[src/rtl/fp_mult_pkg.sv]
// Shared types and field-width helpers for the multiplier round/pack stage.
package fp_mult_pkg;

  typedef enum logic [1:0] {
    RNE = 2'd0,
    RTZ = 2'd1,
    RUP = 2'd2,
    RDN = 2'd3
  } rnd_mode_t;

  localparam int SIG_WIDTH = 23;
  localparam int EX_WIDTH  = 8;

  // Largest biased exponent field value; it encodes infinity/NaN.
  function automatic int exp_max(input int ew);
    return (1 << ew) - 1;
  endfunction

  function automatic int result_width(input int sw, input int ew);
    return sw + ew + 1;
  endfunction

endpackage

[src/rtl/round_pack_mult_decide.sv]
// Rounding decision: whether to increment the truncated fraction.
module round_decide
  import fp_mult_pkg::*;
(
  input  rnd_mode_t mode,
  input  logic      sign,
  input  logic      lsb,
  input  logic      guard,
  input  logic      sticky,
  output logic      round_up
);

  always_comb begin
    round_up = 1'b0;
    case (mode)
      RNE:     round_up = guard & (sticky | lsb);
      RTZ:     round_up = 1'b0;
      RUP:     round_up = (guard | sticky) & ~sign;
      RDN:     round_up = (guard | sticky) & sign;
      default: round_up = 1'b0;
    endcase
  end

endmodule

[src/rtl/round_pack_mult_hca.sv]
// Han-Carlson parallel-prefix adder: odd bits get a Kogge-Stone tree, even bits one extra level.
module hca_adder #(
  parameter int width = 24
) (
  input  logic [width-1:0] a,
  input  logic [width-1:0] b,
  input  logic             cin,
  output logic [width-1:0] sum
);

  localparam int NL = (width > 1) ? $clog2(width) : 1;

  logic carry [0:width-1];
  genvar gi, lv;

  generate
    for (lv = 0; lv <= NL; lv++) begin : g_level
      logic [width-1:0] g;
      logic [width-1:0] p;
      for (gi = 0; gi < width; gi++) begin : g_node
        localparam int DIST = (lv > 0) ? (1 << (lv - 1)) : 0;
        if (lv == 0) begin : g_init
          // Carry-in is folded into bit 0 so the prefix tree needs no extra column.
          if (gi == 0) begin : g_cin
            assign g[gi] = (a[gi] & b[gi]) | ((a[gi] ^ b[gi]) & cin);
          end else begin : g_raw
            assign g[gi] = a[gi] & b[gi];
          end
          assign p[gi] = a[gi] ^ b[gi];
        end else if ((gi % 2 == 1) && (gi >= DIST)) begin : g_comb
          assign g[gi] = g_level[lv-1].g[gi] | (g_level[lv-1].p[gi] & g_level[lv-1].g[gi-DIST]);
          assign p[gi] = g_level[lv-1].p[gi] & g_level[lv-1].p[gi-DIST];
        end else begin : g_pass
          assign g[gi] = g_level[lv-1].g[gi];
          assign p[gi] = g_level[lv-1].p[gi];
        end
      end
    end

    assign carry[0] = cin;
    for (gi = 1; gi < width; gi++) begin : g_carry
      if (((gi - 1) % 2 == 1) || (gi == 1)) begin : g_odd
        assign carry[gi] = g_level[NL].g[gi-1];
      end else begin : g_even
        assign carry[gi] = g_level[NL].g[gi-1] | (g_level[NL].p[gi-1] & g_level[NL].g[gi-2]);
      end
    end

    for (gi = 0; gi < width; gi++) begin : g_sum
      assign sum[gi] = g_level[0].p[gi] ^ carry[gi];
    end
  endgenerate

  // Top-level group propagates and final carry-out are not needed by the sum.
  logic unused_prefix;
  assign unused_prefix = ^{g_level[NL].p, g_level[NL].g[width-1]};

endmodule

[src/rtl/round_pack_mult.sv]
// Two-stage round + range-check + IEEE-754 pack with valid/ready handshake.
// Optional directed rounding modes when ROUND_MODE_EN is defined.
module round_pack_mult
  import fp_mult_pkg::*;
#(
  parameter int sig_width = SIG_WIDTH,
  parameter int ex_width  = EX_WIDTH
) (
  input  logic                               clk,
  input  logic                               rst,
  input  logic                               in_valid,
  output logic                               in_ready,
  input  logic                               sign,
  input  logic [sig_width-1:0]               mant_norm,
  input  logic                               guard_bit,
  input  logic                               sticky_bit,
  input  logic [ex_width+1:0]                exp_norm,
`ifdef ROUND_MODE_EN
  input  logic [1:0]                         rnd_mode,
`endif
  output logic                               out_valid,
  input  logic                               out_ready,
  output logic [result_width(sig_width, ex_width)-1:0] result,
  output logic                               overflow,
  output logic                               underflow,
  output logic                               inexact
);

  localparam int EW2     = ex_width + 2;
  localparam int RW      = result_width(sig_width, ex_width);
  localparam int EXP_MAX = exp_max(ex_width);

  logic                 s1_valid_reg, s1_sign_reg, s1_inexact_reg;
  logic [sig_width-1:0] s1_frac_reg;
  logic [EW2-1:0]       s1_exp_reg;
  logic                 s2_valid_reg;
  logic [RW-1:0]        result_reg, result_next;
  logic                 overflow_reg, underflow_reg, inexact_reg;
  logic                 overflow_next, underflow_next, inexact_next;

  logic s2_adv, s1_adv, accept;
  assign s2_adv   = ~s2_valid_reg | out_ready;
  assign s1_adv   = ~s1_valid_reg | s2_adv;
  assign in_ready = s1_adv;
  assign accept   = in_valid & in_ready;

  rnd_mode_t mode_in;
`ifdef ROUND_MODE_EN
  assign mode_in = rnd_mode_t'(rnd_mode);
`else
  assign mode_in = RNE;
`endif

  logic               round_up;
  logic [sig_width:0] mant_r;
  logic               carry_out;

  round_decide u_decide (
    .mode     (mode_in),
    .sign     (sign),
    .lsb      (mant_norm[0]),
    .guard    (guard_bit),
    .sticky   (sticky_bit),
    .round_up (round_up)
  );

  hca_adder #(.width(sig_width + 1)) u_inc (
    .a   ({1'b0, mant_norm}),
    .b   ('0),
    .cin (round_up),
    .sum (mant_r)
  );

  assign carry_out = mant_r[sig_width];

`ifdef ROUND_MODE_EN
  rnd_mode_t s1_mode_reg;
  logic      saturate;
  // Modes that round toward zero for this sign clamp to max finite instead of infinity.
  assign saturate = (s1_mode_reg == RTZ) | ((s1_mode_reg == RUP) & s1_sign_reg)
                  | ((s1_mode_reg == RDN) & ~s1_sign_reg);
`endif

  logic exp_nonpos, exp_ovf;
  assign exp_nonpos = s1_exp_reg[EW2-1] | (s1_exp_reg == '0);
  assign exp_ovf    = ~s1_exp_reg[EW2-1] & (s1_exp_reg >= EW2'(EXP_MAX));

  always_comb begin
    result_next    = {s1_sign_reg, s1_exp_reg[ex_width-1:0], s1_frac_reg};
    overflow_next  = 1'b0;
    underflow_next = 1'b0;
    inexact_next   = s1_inexact_reg;
    if (exp_nonpos) begin
      result_next    = {s1_sign_reg, {(RW-1){1'b0}}};
      underflow_next = 1'b1;
      inexact_next   = 1'b1;
    end else if (exp_ovf) begin
      result_next   = {s1_sign_reg, {ex_width{1'b1}}, {sig_width{1'b0}}};
      overflow_next = 1'b1;
      inexact_next  = 1'b1;
`ifdef ROUND_MODE_EN
      if (saturate) begin
        result_next = {s1_sign_reg, {(ex_width-1){1'b1}}, 1'b0, {sig_width{1'b1}}};
      end
`endif
    end
  end

  always_ff @(posedge clk or posedge rst) begin
    if (rst) begin
      s1_valid_reg   <= 1'b0;
      s1_sign_reg    <= 1'b0;
      s1_inexact_reg <= 1'b0;
      s1_frac_reg    <= '0;
      s1_exp_reg     <= '0;
`ifdef ROUND_MODE_EN
      s1_mode_reg    <= RNE;
`endif
    end else if (s1_adv) begin
      s1_valid_reg <= in_valid;
      if (accept) begin
        s1_sign_reg    <= sign;
        s1_inexact_reg <= guard_bit | sticky_bit;
        s1_frac_reg    <= carry_out ? '0 : mant_r[sig_width-1:0];
        s1_exp_reg     <= exp_norm + EW2'(carry_out);
`ifdef ROUND_MODE_EN
        s1_mode_reg    <= mode_in;
`endif
      end
    end
  end

  always_ff @(posedge clk or posedge rst) begin
    if (rst) begin
      s2_valid_reg  <= 1'b0;
      result_reg    <= '0;
      overflow_reg  <= 1'b0;
      underflow_reg <= 1'b0;
      inexact_reg   <= 1'b0;
    end else if (s2_adv) begin
      s2_valid_reg <= s1_valid_reg;
      if (s1_valid_reg) begin
        result_reg    <= result_next;
        overflow_reg  <= overflow_next;
        underflow_reg <= underflow_next;
        inexact_reg   <= inexact_next;
      end
    end
  end

  assign out_valid = s2_valid_reg;
  assign result    = result_reg;
  assign overflow  = overflow_reg;
  assign underflow = underflow_reg;
  assign inexact   = inexact_reg;

endmodule

[config.mk]
export PLATFORM = ihp-sg13g2
export DESIGN_NAME = round_pack_mult
export DESIGN_NICKNAME = d
export VERILOG_FILES = /design/src/rtl/fp_mult_pkg.sv /design/src/rtl/round_pack_mult_decide.sv /design/src/rtl/round_pack_mult_hca.sv /design/src/rtl/round_pack_mult.sv
export SDC_FILE = /design/constraint.sdc
export NUM_CORES = 1
export LEC_CHECK = 0
export BUFFER_PORTS_ARGS = -buffer_cell sg13g2_buf_1
export CAP_MARGIN = 15
export CORE_ASPECT_RATIO = 0.8
export CORE_MARGIN = 35
export CORE_UTILIZATION = 50
export CTS_CLUSTER_SIZE = 5
export DETAILED_ROUTE_END_ITERATION = 7
export PLACE_DENSITY = 0.73
export SETUP_SLACK_MARGIN = 0.05
export SYNTH_ARGS = -nofsm -noshare
export SYNTH_HDL_FRONTEND = slang
export SYNTH_SLANG_ARGS = --single-unit
[constraint.sdc]
create_clock -name clk -period 1.8 [get_ports clk]
set_clock_uncertainty 0.2 [all_clocks]
set_input_delay 0.27 -clock clk [delete_from_list [all_inputs] [get_ports clk]]
set_output_delay 0.27 -clock clk [all_outputs]
set_load 0.05 [all_outputs]
# --- Yosys cells after proc, flatten, opt, wreduce, memory -nomap -nowiden ---
# Cells that the tools add are included.
word_totals:
  latchBits: 0
  memories: 0
  romBits: 0
  mem_bits_rw: 0
  regBits: 72
  wordCells: 109
  inputBits: 40
classes:
  n_lt_le_gt_ge: 1
  eq_ne: 0
  div: 0
  n_addsub: 1
  n_reduce_logical: 3
  bitwise: 86
  n_shift: 0
  mul: 0
  n_mux: 8
ops:
  columns: ["op", "count"]
  rows:
  - ["two-way mux 31 bit", 2]
  - ["AND 1 bit", 55]
  - ["two-way mux 23 bit", 1]
  - ["bitwise XOR 1 bit", 23]
  - ["adder 10 x 1 -> 10 bit", 1]
  - [">= comparator 10 x 8 -> 1 bit (second input constant)", 1]
  - ["logical NOT 10 bit", 1]
  - ["two-way mux 1 bit", 5]
  - ["bitwise OR 1 bit", 5]
  - ["AND reduction 2 bit", 2]
  - ["NOT 1 bit", 3]

# --- Logic depth before layout (Yosys ltp) ---
# Gate-level depths: netlist of run 1.
depth:
  word_depth: 10
  ltp_mapped: 7
  depth_no_buf: 4

# --- By module ---
# From an unflattened synthesis of run 1, not the netlist that was laid out.
hier_totals:
  hier_cells: 507
  area_unflattened_um2: 7859.8
modules_own_cells:
  columns: ["mod", "seq_area_each_um2", "n_inst", "cells_each", "area_per_inst_um2"]
  rows:
  - ["round_pack_mult", 3527.2, 1, 301, 5708.1]
  - ["hca_adder", 0.0, 1, 200, 2079.1]
  - ["round_decide", 0.0, 1, 6, 72.6]

# --- Least setup slack after synthesis of run 1 ---
# No wires, ideal clock.
synth_path:
  path_type: "input to register"
  start: "input mant_norm[6]"
  end: "register s1_exp_reg[9]"
  n_path_buf: 2
  setup_ps: 119
  slack_ps: 415
  t_arrival_ps: 1066
  cell_stages: 6
  required_time_ps: 1481
  path_cell_list: "and4_1 > buf_8 > nand4_1 > buf_4 > or4_1 > nand3_1"
synth_via:
  elab_chain_cells: 7
synth_lines:
  columns: ["item", "line", "source"]
  rows:
  - ["from (decl)", "round_pack_mult.sv:14", "input logic [sig_width-1:0] mant_norm,"]
  - ["AND 1 bit (4 in a row)", "round_pack_mult_hca.sv:32", "assign p[gi] = g_level[lv-1].p[gi] & g_level[lv-1].p[gi-DIST];"]
  - ["AND 1 bit", "round_pack_mult_hca.sv:31", "assign g[gi] = g_level[lv-1].g[gi] | (g_level[lv-1].p[gi] & g_level[lv-1].g[gi-DIST]);"]
  - ["AND 1 bit", "round_pack_mult_hca.sv:45", "assign carry[gi] = g_level[NL].g[gi-1] | (g_level[NL].p[gi-1] & g_level[NL].g[gi-2]);"]
  - ["adder 10 x 1 -> 10 bit", "round_pack_mult.sv:125", "s1_exp_reg <= exp_norm + EW2'(carry_out);"]
  - ["to (signal assigned)", "round_pack_mult.sv:125", null]
  - ["to (decl)", "round_pack_mult.sv:35", "logic [EW2-1:0] s1_exp_reg;"]
# Every way passes these cells.
# A chain may end at the register's enable or synchronous reset.

# --- Worst setup path in the final report of run 1 ---
layout_path:
  start: "input out_ready"
  end: "register result_reg[4] (netlist: result[4])"
layout_via:
  elab_chain_cells: 2
layout_lines:
  columns: ["item", "line", "source"]
  rows:
  - ["from (decl)", "round_pack_mult.sv:22", "input logic out_ready,"]
  - ["bitwise OR 1 bit", "round_pack_mult.sv:42", "assign s2_adv = ~s2_valid_reg | out_ready;"]
  - ["AND reduction 2 bit (no source line)", null, null]
  - ["to (signal assigned)", "round_pack_mult.sv:143", "result_reg <= result_next;"]
  - ["to (decl)", "round_pack_mult.sv:37", "logic [RW-1:0] result_reg, result_next;"]
# Every way passes these cells.

==> metrics, run 1 <==
Clock transition at path regs 30 ps; most frequent CP cell buf_1; Seq cells post-synth 72; area leader, netlist dfrbpq_1; Syn Inst Count 409; VDD IR max 0.0138 V; Post-CTS Setup Repair Bufs 0; commonest non-fill, non-tap cell in the layout buf_1; initial DRC count 162; total CTS buffers 17; Final #Nets 576; Tightest Pin Transition 329 ps; clock power share 27.0%; sequential fraction of the synthesis area 51.2%; fraction of layout cells with a size suffix above 1 4.80%; CP Buf/Inv Count 3; Clock Latency Late Sink 330 ps; clock sink count 72; max frequency 0.608 GHz; top cells by area, synth dfrbpq_1 51%, o21ai_1 5.7%, nand2_1 5.4%; CP Max Fanout 8; CP arrival 1660 ps; Fin. Hold Viols 0; combinational share of power 13.7%; first-pass GRT wire length 23,400 um; FF-to-FF setup slack 340 ps; IO Pins 77; CP Capture Type flop; pwr dens 510 mW/mm2; largest net degree at the start of global routing 17; Syn Nets 449; Power Internal 3270 uW; Yosys cell types 29; die height 175 um; sequential power share 59.3%; vias in the first global route 3,498; DIE AREA 0.0352 mm2; Worst Hold Class primary input to flop; max reg flops 32; GRT overflow 0; RSZ-0062 raised after global routing false; DRC Markers 0; 1st-pass router iterations 4; Routed Antenna Nets 0; Post-Syn Area per Cell 16.8 um2; n_taps 0; initial antenna violation count 0; MaxCap Viol Count 0; Final period util 91.4%; Layout area overhead 18.8%; Vias/cell 6.22; final setup margin 154 ps; max-fanout violation count 1; minimum clock period 1650 ps; vias 3,372; final wirelength 15,200 um; CTS H-tree depth 4; Final TNS setup 0 ps; DP HPWL 12,200 um; Max Root-Sink Buffers 2; synthesized area 0.00689 mm2; Critical Path RT 1820 ps; Slew HR 86.9%; routability cong. 0.549; commonest non-fill, non-tap cells in the layout 120 x buf_1, 72 x dfrbpq_1, 51 x nand2_1; setup violators final 0; Port Buf Inserts 76; share of the synthesized area in the top cell type 51.2%; Max Slew Vio Count 0; startpoint type of the worst setup path primary input; Wirelength per Cell 28.0 um; CP delay by family, top buffers and inverters; NetSw 907 uW; core footprint 0.0134 mm2; crit-path cells dlygate4sd3_1, buf_1, nand2b_1, nand2_1, nor4_2, buf_1, a21o_1; GRT Total Usage 5.80%; leakage power 0.368 uW; YS warnings 1; clock tree root buffer cell buf_4; failing checks fanout limit; Worst path max stage delay 340 ps; Place WS 164 ps; CTS tree done; WS Path Type primary input to flop; num rows 27; n_diodes 0; Die W 201 um; sw frac 21.7%; initial core utilization 51.5%; Slowest cell on crit path dlygate4sd3_1; status finished, violations left
==> metrics by stage <==
step,area [um2],hold WS [ps],utilization (%),power (uW),instances
final,8190,8.22,61.2,4180,542
after global routing,8190,2.75,61.2,4330,542
after CTS,8190,2.24,61.2,4210,542
after detailed placement,7570,75.4,56.6,3070,506
after global placement,7570,70.4,56.6,3050,506
after floorplan,6890,62.0,-,2870,409
==> synth_stat cells, drive strengths merged <==
cell type	number
dfrbpq	72
xor2	11
and4	7
nand2b	6
or3	2
mux2	6
nor2	11
nand3	31
inv	11
xnor2	2
nand2	51
a22oi	1
buf	29
nand3b	3
and3	18
nand4	32
or4	10
o21ai	43
a21oi	1
nor2b	1
nor3	4
and2	27
or2	2
a21o	26
nor4	2
==> power groups by stage <==
stage | Sequential, uW | Clock (uW) | Combinational, uW
after floorplan | 2630 | 0 | 236
after global placement | 2490 | 0 | 557
after detailed placement | 2500 | 0 | 566
after CTS | 2480 | 1140 | 584
after global routing | 2490 | 1210 | 629
final | 2480 | 1130 | 572
==> worst register-to-register path, stage by stage (launching register included) <==
cell and delay [ps]:
dfrbpq_1 190, nand2b_1 60, nand2_1 170, nor4_2 320
buf_1 250, a21o_1 150
==> repair_timing <==
item	4_1_cts	5_1_grt
endpoints found under the setup margin	0	1
gates resized for setup	0	1
hold endpoints to repair	11	0
hold buffers	11	0
==> worst paths after layout <==
check	from	endpoint	cells past startpoint
max in group asynchronous	rst	s1_frac_reg[18]$_DFFE_PP0P_	5
min in group asynchronous	rst	s1_frac_reg[2]$_DFFE_PP0P_	3
setup reg to reg	out_valid$_DFFE_PP0P_	result[4]$_DFFE_PP0P_	5
hold / removal	exp_norm[8]	s1_exp_reg[8]$_DFFE_PP0P_	3
hold reg to reg	result[28]$_DFFE_PP0P_	result[28]$_DFFE_PP0P_	2
setup / recovery	out_ready	result[4]$_DFFE_PP0P_	7
==> logic make-up after synthesis <==
group                  share of synthesized area, %
flip-flops                                     51.2
XOR/XNOR                                       2.74
multiplexers                                   1.58
AO/OA/AOI/OAI                                  10.7
buffers and inverters                          4.53
AND/OR/NAND/NOR                                29.2
==> metal layers <==
metal	wire (um)	global-route usage [%]	vias up
Metal1	-	-	1778
Metal2	7580	13.4	1529
Metal3	7270	10.1	65
Metal4	312	0	0
Metal5	0	0	-
==> cell type report <==
cell class | count | area [um2]
flip-flops and latches | 72 | 3530
fillers | 703 | 5190
multi-input cells | 297 | 3050
repair buffers | 137 | 1110
clock buffers | 17 | 392
inverters | 11 | 61.7
clock inverters | 8 | 43.5
Power figures use the tool's default switching activity.
==> run 2, diff against run 1 <==
--- a/config.mk
+++ b/config.mk
@@ -5,11 +5,12 @@
 export SDC_FILE = /design/constraint.sdc
 export NUM_CORES = 1
 export LEC_CHECK = 0
+export ABC_AREA = 1
 export BUFFER_PORTS_ARGS = -buffer_cell sg13g2_buf_1
 export CAP_MARGIN = 15
 export CORE_ASPECT_RATIO = 0.8
 export CORE_MARGIN = 35
-export CORE_UTILIZATION = 50
+export CORE_UTILIZATION = 49
 export CTS_CLUSTER_SIZE = 5
 export DETAILED_ROUTE_END_ITERATION = 7
 export PLACE_DENSITY = 0.73
==> metrics, run 2 <==
DIE AREA 0.0328 mm2; top cells by area, synth dfrbpq_1 58%, o21ai_1 8.9%, inv_1 5.9%; Post-synth top cells 72 x dfrbpq_1, 65 x inv_1, 59 x o21ai_1, 38 x nand2_1, 35 x nor2_1; IO Pins 77; initial core utilization 51.5%; Die W 194 um; vias in the first global route 3,380; Place WS -1030 ps; initial antenna violation count 0; num rows 25; commonest non-fill, non-tap cells in the layout 168 x buf_1, 72 x dfrbpq_1, 67 x inv_1; die height 169 um; n_taps 0; Critical Path RT 1810 ps; Max Slew Vio Count 0; total CTS buffers 17; Post-Syn Area per Cell 16.3 um2; DP HPWL 10,800 um; 1st-pass router iterations 4; Layout area overhead 35.0%; cells on worst reg2reg path 6; Fin. Hold Viols 0; CTS H-tree depth 4; final setup margin -779 ps; sequential fraction of the synthesis area 58.5%; routability cong. 0.556; setup violators final 22; RSZ-0062 raised after global routing true; hold depth 4; Final #Nets 616; combinational share of power 15.6%; Seq cells post-synth 72; clock power share 25.9%; Routed Antenna Nets 0; Hold Path End s1_exp_reg[2]$_DFFE_PP0P_; initial DRC count 140; area leader, netlist dfrbpq_1; Crit Reg-Reg Endpoint result[31]$_DFFE_PP0P_; Tightest Pin Transition 246 ps; clock tree root buffer cell buf_4; final core utilization 69.6%; Vias/cell 5.40; GRT overflow 0; NetSw 977 uW; minimum clock period 2580 ps; Final period util 143%; Max Root-Sink Buffers 2; GRT Total Usage 6.04%; Power Internal 3310 uW; vias 3,141; n_diodes 0; largest net degree at the start of global routing 17; worst hold start exp_norm[2]; DRC Markers 0; share of the synthesized area in the top cell type 58.5%; fraction of layout cells with a size suffix above 1 9.79%; Slew HR 90.2%; sequential power share 58.5%; top-count cell post-synth dfrbpq_1; clock sink count 72; Port Buf Inserts 76; synthesized area 0.00603 mm2; WS Path Type primary input to flop; VDD IR max 0.00906 V; commonest non-fill, non-tap cell in the layout buf_1; CP Capture Type flop; Syn Nets 410; Clock Latency Late Sink 330 ps; max reg flops 32; Syn Inst Count 370; failing checks fanout limit, setup timing; Worst Hold Class primary input to flop; core footprint 0.0117 mm2; leakage power 0.281 uW; status finished, violations left; Clock transition at path regs 30 ps; Wirelength per Cell 25.0 um; startpoint type of the worst setup path primary input; CP arrival 2590 ps; worst r2r src out_valid$_DFFE_PP0P_; CTS tree done; CP Max Fanout 4; Final TNS setup -9630 ps; final wirelength 14,600 um; YS warnings 1; Yosys cell types 22; ys flop type dfrbpq_1; pwr dens 527 mW/mm2; max-fanout violation count 1; max frequency 0.388 GHz; MaxCap Viol Count 0; first-pass GRT wire length 22,300 um; FF-to-FF setup slack 360 ps; sw frac 22.8%
==> run 2: power by group through the flow <==
stage	Combinational (uW)	Clock, uW	Sequential [uW]
global placement	624	0	2520
detailed placement	639	0	2530
finish	668	1110	2510
floorplan	218	0	2720
CTS	672	1130	2510
global route	734	1200	2530
==> run 2: worst max-delay path by stage <==
stage	slack, ps	from	end
global placement	-870	guard_bit	s1_exp_reg[9]$_DFFE_PP0P_
floorplan	-1160	guard_bit	s1_exp_reg[9]$_DFFE_PP0P_
finish	-780	guard_bit	s1_exp_reg[9]$_DFFE_PP0P_
global route	-910	mant_norm[1]	s1_exp_reg[9]$_DFFE_PP0P_
detailed placement	-1030	mant_norm[2]	s1_exp_reg[9]$_DFFE_PP0P_
CTS	-620	mant_norm[1]	s1_exp_reg[9]$_DFFE_PP0P_
==> run 2: through the flow <==
stage / hold WS [ps] / power (uW) / cells / cell area (um2)
global route: 9.17 / 4460 / 582 / 8140
detailed placement: 81.1 / 3170 / 504 / 7040
CTS: 6.78 / 4320 / 596 / 8150
global placement: 75.9 / 3150 / 504 / 7040
finish: 21.9 / 4290 / 582 / 8140
floorplan: 72.3 / 2940 / 370 / 6040
==> run 2: routing by layer <==
metal,track usage [%],vias up,wire (um)
Metal5,0,-,0
Metal1,-,1664,-
Metal3,10.0,74,6640
Metal2,14.5,1403,7460
Metal4,0.0132,0,467
==> run 2: timing repair <==
item / 4_1_cts / 5_1_grt
hold endpoints to repair: 14 / 0
pin swaps: 4 / 9
endpoints found under the setup margin: 14 / 24
setup buffers: 58 / 11
hold buffers: 13 / 0
resized for setup: 16 / 10
==> run 2: area by class of cell <==
class | instances | area (um2)
Sequential cell | 72 | 3530
Clock buffer | 17 | 392
Multi-Input combinational cell | 219 | 2060
Fill cell | 548 | 3560
Clock inverter | 8 | 43.5
Inverter | 65 | 368
Timing Repair Buffer | 201 | 1750
==> run 2: worst max-delay path, stage by stage <==
cell and delay, ps:
buf_16 50, nand2_2 60, nor3_2 120, nand4_1 140, buf_2 110, nor3_2 110, nand4_1 140, buf_2 120
nor3_2 90, nand4_1 150, nor3_2 130, nand4_1 210, nor3_2 110, nand3_1 120, nor3_2 100, nand3_1 90
buf_4 100, nor3_2 120, nand2_1 80, nand2_1 40, nand3_1 60, nand2_1 40
==> run 2: logic make-up after synthesis <==
group           count (synthesis)  share of synthesized area [%]
flops                          72                           58.5
mux                             2                          0.602
xor+xnor                       14                           3.37
compound gates                 88                           13.4
simple gates                  115                           16.3
buf+inv                        79                           7.82
